==> config.mk <==
export PLATFORM = ihp-sg13g2
export DESIGN_NAME = fp4_prod_accum
export DESIGN_NICKNAME = d
export VERILOG_FILES = /design/src/rtl/fp4_prod_accum.sv
export SDC_FILE = /design/constraint.sdc
export NUM_CORES = 1
export LEC_CHECK = 0
export BUFFER_PORTS_ARGS = -buffer_cell sg13g2_buf_2
export CAP_MARGIN = 10
export CORE_MARGIN = 24
export CORE_UTILIZATION = 40
export CTS_CLUSTER_SIZE = 4
export DETAILED_ROUTE_END_ITERATION = 12
export GPL_ROUTABILITY_DRIVEN = 0
export PLACE_DENSITY_LB_ADDON = 0.12
export SKIP_CTS_REPAIR_TIMING = 1
export SLEW_MARGIN = 10
export SYNTH_ARGS = -nofsm -noshare
export SYNTH_HDL_FRONTEND = slang
export SYNTH_SLANG_ARGS = --single-unit
==> constraint.sdc <==
create_clock -name clk -period 1.9 [get_ports clk]
set_input_delay 0 -clock clk [delete_from_list [all_inputs] [get_ports clk]]
set_output_delay 0 -clock clk [all_outputs]
set_load 0.05 [all_outputs]
==> src/rtl/fp4_prod_accum.sv <==
// FP4 product accumulator: decodes product words into fixed-point terms
// and sums them into a saturated dot-product result for the activation engine.
module fp4_prod_accum #(
    parameter int LEN   = 16,
    parameter int ACC_W = 16,
    parameter int CNT_W = 8
) (
    input  logic               clk,
    input  logic               rst,
    input  logic               clear,
    input  logic               in_valid,
    output logic               in_ready,
    input  logic [5:0]         in_data,
    input  logic               in_last,
    output logic               out_valid,
    input  logic               out_ready,
    output logic [ACC_W-1:0]   out_data,
    output logic               out_sat,
    output logic [CNT_W:0]     out_count
);

    typedef enum logic {ACCUM, HOLD} state_t;

    localparam logic signed [ACC_W-1:0] S_MAX = {1'b0, {(ACC_W-1){1'b1}}};
    localparam logic signed [ACC_W-1:0] S_MIN = {1'b1, {(ACC_W-1){1'b0}}};

    state_t                  state, state_nx;
    logic signed [ACC_W-1:0] acc;
    logic signed [ACC_W-1:0] mag_x;
    logic signed [ACC_W-1:0] term;
    logic signed [ACC_W-1:0] sum;
    logic signed [ACC_W:0]   sum_w;
    logic [5:0]              mag;
    logic [CNT_W-1:0]        cnt;
    logic                    sat_flag;
    logic                    sat_now;
    logic                    accept;
    logic                    final_acc;

    // Term magnitude is in units of 2^-3; exp==0 encodes zero for either sign.
    always_comb begin
        mag = '0;
        if (in_data[4:3] != 2'b00)
            mag = {3'b001, in_data[2:0]} << (in_data[4:3] - 2'd1);
        mag_x = {{(ACC_W-6){1'b0}}, mag};
        term  = in_data[5] ? -mag_x : mag_x;
    end

    always_comb begin
        sum_w   = {acc[ACC_W-1], acc} + {term[ACC_W-1], term};
        sat_now = sum_w[ACC_W] != sum_w[ACC_W-1];
        sum     = sum_w[ACC_W-1:0];
        if (sat_now)
            sum = sum_w[ACC_W] ? S_MIN : S_MAX;
    end

    assign in_ready  = (state == ACCUM) || clear;
    assign accept    = in_valid && (state == ACCUM) && !clear;
    assign final_acc = in_last || (cnt == CNT_W'(LEN - 1));

    always_ff @(posedge clk or posedge rst) begin
        if (rst)
            state <= ACCUM;
        else
            state <= state_nx;
    end

    always_comb begin
        state_nx = state;
        unique case (state)
            ACCUM: if (accept && final_acc) state_nx = HOLD;
            HOLD:  if (out_ready)           state_nx = ACCUM;
            default:                        state_nx = ACCUM;
        endcase
        if (clear)
            state_nx = ACCUM;
    end

    always_ff @(posedge clk or posedge rst) begin
        if (rst) begin
            acc       <= '0;
            cnt       <= '0;
            sat_flag  <= 1'b0;
            out_valid <= 1'b0;
            out_data  <= '0;
            out_sat   <= 1'b0;
            out_count <= '0;
        end else if (clear) begin
            acc       <= '0;
            cnt       <= '0;
            sat_flag  <= 1'b0;
            out_valid <= 1'b0;
        end else if (accept) begin
            if (final_acc) begin
                out_data  <= sum;
                out_sat   <= sat_flag | sat_now;
                out_count <= {1'b0, cnt} + {{CNT_W{1'b0}}, 1'b1};
                out_valid <= 1'b1;
                acc       <= '0;
                cnt       <= '0;
                sat_flag  <= 1'b0;
            end else begin
                acc      <= sum;
                cnt      <= cnt + CNT_W'(1);
                sat_flag <= sat_flag | sat_now;
            end
        end else if (state == HOLD && out_ready) begin
            out_valid <= 1'b0;
        end
    end

endmodule

==> impl_metrics.ini, run 1 <==
[run_status]
status = completed

[power_and_ir_drop]
power-per-cell-area_mw_per_mm2 = 357
p_int_mw = 2.02
leakage_nw = 575
seqPwrFrac = 0.628
clock_power_share = 0.158
switchingPower_uw = 663
switching_share = 0.247
vdd.ir_drop.worst_mv = 4.60
combPwrFrac = 0.214

[timing]
slew_headroom = 0.860
clock_skew_ns = 0.00914
period_share = 0.935
rsz0062_at_grt = no
setup_viol = 0
worst_pin_slew_ns = 0.352
fmax_ghz = 0.563
finalHoldViolations = 0
drv_fanout = 0
final_max_slew_viol_count = 0
fin_crit_ns = 1.78
final.setup.tns_ns = 0

[floorplanning]
die_w_um = 179
fp-row-count = 33
initial_utilization = 0.420
core_area_mm2 = 0.0163
die_h_um = 179
io_pins = 40
tap_cells = 0
dieArea_mm2 = 0.0320

[synth]
mappedNetlistArea_mm2 = 0.00684
ys_seq_area_frac = 0.380
ys_types = 34
synth_nets = 501
synthFlopType = dfrbpq_1
synth.top_cell.area_share = 0.380
yosys_warnings = 1
yosys.area.top_type = dfrbpq_1
synth-seq-cells = 53
synthTopCellsByArea = dfrbpq_1 (38%), o21ai_1 (6.1%), nand2_1 (5.7%), a21oi_1 (5.3%), buf_1 (3.7%)
avgSynthCellArea_um2 = 14.0
synthCells = 489

[flow_run]
drv_cap = 0

[global_route]
grt.total_usage = 0.0585
grt_overflow_total = 0
grt_max_degree = 9
grt_pass1_wl_um = 21800
antenna_found_initial = 0
grt_pass1_vias = 3571

[clock_network]
cts_tree = done
clk_latency_ns = 0.24
cts_buffer_depth = 2
path_clk_slew_ns = 0.06
cts_inserted_buffers = 9
cts_root_buffer = buf_4
clock-sinks = 53
htree_levels = 3

[final_layout]
finish.utilization = 0.461
num_antenna_cells = 0
nets = 572
area_delta_synth_final_pct = 9.65
final_common_cell = buf_1
mostFrequentLayoutCells = buf_1 (60), nand2_1 (54), dfrbpq_1 (53)
drive_gt1_frac = 0.127

[detailed_routing]
drc_errors = 0
wl_per_cell_um = 24.3
drt_iter0_markers = 169
firstDrtPassIters = 4
vias_per_cell = 6.15
drt.antenna.violating_nets = 0
highest_layer = Metal4
wirelength_um = 13600
metal2Wirelength_um = 7150
wl_metal3_um = 6260
metal4WireLength_um = 195
vias = 3449

[critical_path]
path_buf_inv = 3
criticalPathCategory = flip-flop to flip-flop
crit_path_frequent_cell = buf_1
max_stage_delay_ns = 0.28
path_delay_family = simple AND/OR/NAND/NOR gates
start_kind = flip-flop
critPathMaxFanout = 7
worst_setup_path_end_kind = flip-flop
crit_slowest_cell = a221oi_1
arrival_ns = 1.90
path_cells = buf_1 > a221oi_1 > nor2_1 > or3_1 > a221oi_1 > buf_1 > buf_1 > or3_1 > nand3_1
cp.required_ns = 2.02

[hold_path]
hold_path_class = input port to flip-flop

[placed_design]
dp_hpwl_um = 10900
port_buffers = 39
## layer usage
metal | vias to the layer above | global-route usage
Metal5 | - | 0
Metal4 | 0 | 0.000142
Metal1 | 1852 | -
Metal2 | 1557 | 0.138
Metal3 | 40 | 0.0996
## cells in the mapped netlist (all sizes together), types with 8 or more instances
library cell and number:
xnor2 16, inv 26, mux2 16, nor3 14, buf 51, nor2 36, nand3 26, a21oi 42
a21o 9, and2 8, nand2 54, nand3b 10, o21ai 46, dfrbpq 53, a22oi 12, nand2b 16
or3 9
## power groups by stage
stage          Clock (mW)  Sequential (mW)  Combinational, mW
6_report            0.423             1.68              0.575
5_1_grt             0.481             1.69              0.629
4_1_cts             0.441             1.68              0.578
3_5_place_dp            0             1.70              0.577
3_3_place_gp            0             1.70              0.575
2_1_floorplan           0             1.84              0.277
## state kept, by name, summed over array words and instances, names as in the netlist
name	flops
sat_flag	1
acc	16
out_data	16
out_valid	1
out_sat	1
cnt	8
out_count	9
state	1
## worst register-to-register path, stage by stage (launching register included)
cell and delay, ns:
dfrbpq_1 0.19, buf_1 0.14, a221oi_1 0.28, nor2_1 0.13, or3_1 0.24, a221oi_1 0.17
buf_1 0.20, buf_1 0.16, or3_1 0.11, nand3_1 0.06
## final timing paths
path	cells after the start	start	end	slack, ns
worst max-delay path	9	acc[0]$_DFFE_PP0P_	acc[7]$_DFFE_PP0P_	0.12
worst min-delay path	4	in_last	cnt[5]$_DFFE_PP0P_	0.05
worst max register to register	9	acc[0]$_DFFE_PP0P_	acc[7]$_DFFE_PP0P_	0.12
worst min register to register	2	out_count[7]$_DFFE_PP0P_	out_count[7]$_DFFE_PP0P_	0.29
max in group asynchronous	4	rst	acc[0]$_DFFE_PP0P_	1.25
min in group asynchronous	2	rst	out_data[12]$_DFFE_PP0P_	0.13
## kinds of logic after synthesis
family,Yosys count,share of synthesized area
compound gates,116,0.169
xor+xnor,20,0.0424
buf+inv,77,0.0902
flops,53,0.380
mux,16,0.0432
simple gates,207,0.276
## through the flow
stage	area (µm²)	power, mW	setup WS [ns]	hold WS [ns]	std cells
detailed placement	7260	2.28	-0.0130	0.166	545
global route	7500	2.80	0.0145	0.0469	561
global placement	7260	2.28	0.0384	0.167	545
CTS	7410	2.70	0.0298	-0.0838	557
floorplan	6840	2.11	0.177	0.0826	489
finish	7500	2.68	0.123	0.0535	561
## layout make-up
class / instances / area, µm²
flip-flops and latches: 53 / 2600
multi-input cells: 359 / 3660
clock inverters: 3 / 16.3
fillers: 1035 / 8780
inverters: 26 / 142
clock buffers: 9 / 131
repair buffers: 111 / 962
No activity file was read; power rests on OpenSTA's default activity.
==> run 2, diff against run 1 <==
- CORE_UTILIZATION: 40 -> 50
- REMOVE_ABC_BUFFERS: default -> 1
- clock period: 1.9 -> 1.5 ns (I/O delays scaled with it)
==> impl_metrics.ini, run 2 (synthesis results as in run 1) <==
[critical_path]
max_stage_delay_ns = 0.20
r2r_slack_ns = -0.14
path_cells = nand3b_1 > a21oi_2 > a221oi_1 > buf_2 > nor3_2 > nor3_2 > o21ai_1 > buf_8 > buf_8 > mux2_1 > mux2_1 > a22oi_1
worst_setup_path_end_kind = flip-flop
crit_slowest_cell = dfrbpq_2
critPathMaxFanout = 7
cp.required_ns = 1.60
start_kind = flip-flop
arrival_ns = 1.75
criticalPathCategory = flip-flop to flip-flop

[final_layout]
reg.largest.list = acc: 16 flops, out_data: 16 flops, out_count: 9 flops
drive_gt1_frac = 0.199
final-seq-area_mm2 = 0.00260
mostFrequentLayoutCells = buf_1 (116), buf_2 (67), nand2_1 (50), dfrbpq_1 (50), o21ai_1 (46)
final_common_cell = buf_1
nets = 664
num_antenna_cells = 0
stdcell_count = 653
area_delta_synth_final_pct = 24.4
fillCellCount = 722
multi_input_area_mm2 = 0.00375

[floorplanning]
dieArea_mm2 = 0.0272
initial_utilization = 0.517
fp-row-count = 30
tap_cells = 0
die_w_um = 165
core_area_mm2 = 0.0132
die_h_um = 165
io_pins = 40

[clock_network]
clock-sinks = 53
cts_inserted_buffers = 9
clk_latency_ns = 0.24
path_clk_slew_ns = 0.05
cts_buffer_depth = 2
htree_levels = 3
cts_tree = done
cts_root_buffer = buf_4

[placed_design]
port_buffers = 39
numPlacedInstances = 627
dp_hpwl_um = 11600

[timing]
worst_pin_slew_ns = 0.365
finalHoldViolations = 0
rsz0062_at_grt = yes
slew_headroom = 0.854
drv_fanout = 0
setup_viol = 34
final_max_slew_viol_count = 0
final.setup.tns_ns = -2.97
clock_skew_ns = 0.00964
fmax_ghz = 0.609
fin_ws_ns = -0.143
fin_crit_ns = 1.64
period_share = 1.10

[hold_path]
hold_path_class = input port to flip-flop

[detailed_routing]
wl_metal3_um = 6220
wl_per_cell_um = 22.9
drt.antenna.violating_nets = 0
drt_iter0_markers = 190
wirelength_um = 15000
drc_errors = 0
vias_per_cell = 5.91
vias = 3858
firstDrtPassIters = 4
metal4WireLength_um = 645
metal2Wirelength_um = 8100

[global_route]
antenna_found_initial = 0
grt_max_degree = 9
grt.total_usage = 0.0750
grt_pass1_vias = 3856
grt_overflow_total = 0
grt_pass1_wl_um = 23400

[run_status]
status = finished, violations left
violations = setup timing

[power_and_ir_drop]
vdd.ir_drop.worst_mv = 6.24
power-per-cell-area_mw_per_mm2 = 411
leakage_nw = 341

[flow_run]
drv_cap = 0
==> run 2: cell types whose count changed in the layout (fill, tap and decap cells not counted), moves of 6 or more <==
cell     previous run  this run
buf_2              45        67
a21oi_1            39        33
a21oi_2             3         9
buf_1              60       116
buf_8               3        14
==> run 2: final timing paths <==
check	end	from	cells after the start
min	cnt[3]$_DFFE_PP0P_	in_last	4
min in group asynchronous	acc[12]$_DFFE_PP0P_	rst	2
max in group asynchronous	out_data[9]$_DFFE_PP0P_	rst	4
max reg2reg	out_data[12]$_DFFE_PP0P_	acc[0]$_DFFE_PP0P_	12
max	out_data[12]$_DFFE_PP0P_	acc[0]$_DFFE_PP0P_	12
min reg2reg	out_count[6]$_DFFE_PP0P_	out_count[6]$_DFFE_PP0P_	2
==> run 2: routing by layer <==
layer	part of all wire	up-vias	track usage
Metal5	0	-	0
Metal4	0.043	0	0.000337
Metal3	0.42	87	0.116
Metal2	0.54	1728	0.193
Metal1	-	2043	-
==> run 2: critical path, delay by kind of cell, from the launching register on <==
family                 cells  cell delay, ns
AOI/OAI and AO/OA          4            0.40
buffers and inverters      3            0.32
DFF                        1            0.20
muxes                      2            0.28
and+or+nand+nor            3            0.30
==> run 2: area by class of cell <==
type / instances / area share
Multi-Input combinational cell: 359 / 0.441
Sequential cell: 53 / 0.306
Timing Repair Buffer: 203 / 0.220
Inverter: 26 / 0.0166
Clock buffer: 9 / 0.0153
Clock inverter: 3 / 0.00192
==> run 2: per-stage QoR <==
| step | total power [mW] | setup WS, ns | util | hold slack (ns) | area, µm² |
|---|---|---|---|---|---|
| final | 3.50 | -0.143 | 0.643 | 0.0610 | 8510 |
| after detailed placement | 2.94 | -0.304 | 0.606 | 0.157 | 8020 |
| after CTS | 3.49 | -0.255 | 0.617 | -0.107 | 8160 |
| after floorplan | 2.63 | -0.840 | - | 0.0559 | 6370 |
| after global routing | 3.65 | -0.234 | 0.643 | 0.0441 | 8510 |
| after global placement | 2.93 | -0.320 | 0.606 | 0.153 | 8020 |
==> run 2: report_power, final <==
group          internal (mW)  switching, mW
Sequential              2.08         0.0477
Combinational          0.320          0.512
Clock                  0.228          0.314
==> run 3, diff against run 2 <==
- PLACE_DENSITY: default -> 0.84
- PLACE_DENSITY_LB_ADDON: 0.12 -> default
==> impl_metrics.ini, run 3 (synthesis results as in run 1) <==
[run_status]
status = finished, violations left
violations = setup timing

[critical_path]
criticalPathCategory = flip-flop to flip-flop
critPathMaxFanout = 6
path_buf_inv = 5
worst_setup_path_end_kind = flip-flop
max_stage_delay_ns = 0.22
crit_path_frequent_cell = buf_2
start_kind = flip-flop
cp.required_ns = 1.62
r2r_slack_ns = -0.14
path_delay_family = compound AO/OA/AOI/OAI gates
crit_slowest_cell = a221oi_1
arrival_ns = 1.77
path_cells = buf_2 > a221oi_1 > buf_2 > nor3_2 > nor3_2 > o21ai_1 > buf_2 > buf_1 > buf_1 > a221oi_1 > o21ai_1 > nand2_1

[timing]
fmax_ghz = 0.609
rsz0062_at_grt = yes
clock_skew_ns = 0.0114
fin_ws_ns = -0.141
fin_crit_ns = 1.64
period_share = 1.09
slew_headroom = 0.896
worst_pin_slew_ns = 0.261
holdWs_ns = 0.0519
setup_viol = 28
finalHoldViolations = 0
drv_fanout = 0
final_max_slew_viol_count = 0

[floorplanning]
core_area_mm2 = 0.0132
fp-row-count = 30
tap_cells = 0
initial_utilization = 0.517
die_w_um = 165
die_h_um = 165
dieArea_mm2 = 0.0272
io_pins = 40

[final_layout]
final_common_cell = buf_1
nets = 646
area_delta_synth_final_pct = 21.4
stdcell_area_mm2 = 0.00831
mostFrequentLayoutCells = buf_1 (104), buf_2 (64), nand2_1 (52)
num_antenna_cells = 0
reg.largest.list = acc: 16 flops, out_data: 16 flops, out_count: 9 flops
drive_gt1_frac = 0.191
stdcell_count = 635

[detailed_routing]
wirelength_um = 14700
drc_errors = 0
metal2Wirelength_um = 7980
vias = 4018
drt.antenna.violating_nets = 0
wl_per_cell_um = 23.2
firstDrtPassIters = 5
drt_iter0_markers = 307
wl_metal3_um = 5620
metal4WireLength_um = 1100
vias_per_cell = 6.33

[hold_path]
hold_path_class = input port to flip-flop

[global_route]
grt.total_usage = 0.0736
grt_pass1_vias = 3768
grt_pass1_wl_um = 23200
grt_max_degree = 9
grt_overflow_total = 0
antenna_found_initial = 0

[clock_network]
cts_tree = done
cts_buffer_depth = 2
clock-sinks = 53
cts_root_buffer = buf_4
cts_inserted_buffers = 9
htree_levels = 3
path_clk_slew_ns = 0.06
clk_latency_ns = 0.25

[power_and_ir_drop]
leakage_nw = 362
vdd.ir_drop.worst_mv = 7.60
power-per-cell-area_mw_per_mm2 = 421

[placed_design]
pre_cts_ws_ns = -0.253
dp_hpwl_um = 11400
port_buffers = 39
placed_area_mm2 = 0.00790
numPlacedInstances = 610

[flow_run]
drv_cap = 0
run 3: layout make-up:
| class | instances | area, µm² |
|---|---|---|
| fillers | 665 | 4920 |
| flip-flops and latches | 53 | 2600 |
| inverters | 26 | 142 |
| repair buffers | 185 | 1680 |
| clock inverters | 3 | 16.3 |
| clock buffers | 9 | 131 |
| multi-input cells | 359 | 3740 |
run 3: path summary, 6_finish.rpt:
| check | start | end | cells after the start |
|---|---|---|---|
| setup reg to reg | acc[0]$_DFFE_PP0P_ | acc[15]$_DFFE_PP0P_ | 12 |
| hold / removal | in_last | cnt[3]$_DFFE_PP0P_ | 4 |
| setup / recovery | acc[0]$_DFFE_PP0P_ | acc[15]$_DFFE_PP0P_ | 12 |
| max in group asynchronous | rst | out_count[4]$_DFFE_PP0P_ | 4 |
| min in group asynchronous | rst | out_data[2]$_DFFE_PP0P_ | 2 |
| hold reg to reg | out_count[3]$_DFFE_PP0P_ | out_count[3]$_DFFE_PP0P_ | 2 |
run 3: through the flow:
| step | TNS (ns) | total power [mW] | utilization |
|---|---|---|---|
| after global placement | -2.74 | 2.92 | 0.596 |
| after floorplan | -22.37 | 2.63 | - |
| after detailed placement | -5.29 | 2.94 | 0.597 |
| after CTS | -2.47 | 3.48 | 0.608 |
| final | -2.44 | 3.50 | 0.628 |
| after global routing | -5.46 | 3.64 | 0.628 |
run 3: metal layers:
layer   track usage  part of all wire  up-vias
Metal1            -                 -     2010
Metal4      0.00472             0.075        6
Metal5            0            0.0012        -
Metal3        0.102              0.38      173
Metal2        0.200              0.54     1829
run 3: worst min-delay path, cell delays in order:
cell     delay [ns]
buf_2          0.10
nor3_1         0.06
a22oi_1        0.07
nor2_1         0.04
run 3: report_power, final:
group / internal (mW) / total [mW] / switching, mW
Clock: 0.228 / 0.552 / 0.324
Sequential: 2.07 / 2.12 / 0.0498
Combinational: 0.309 / 0.818 / 0.509
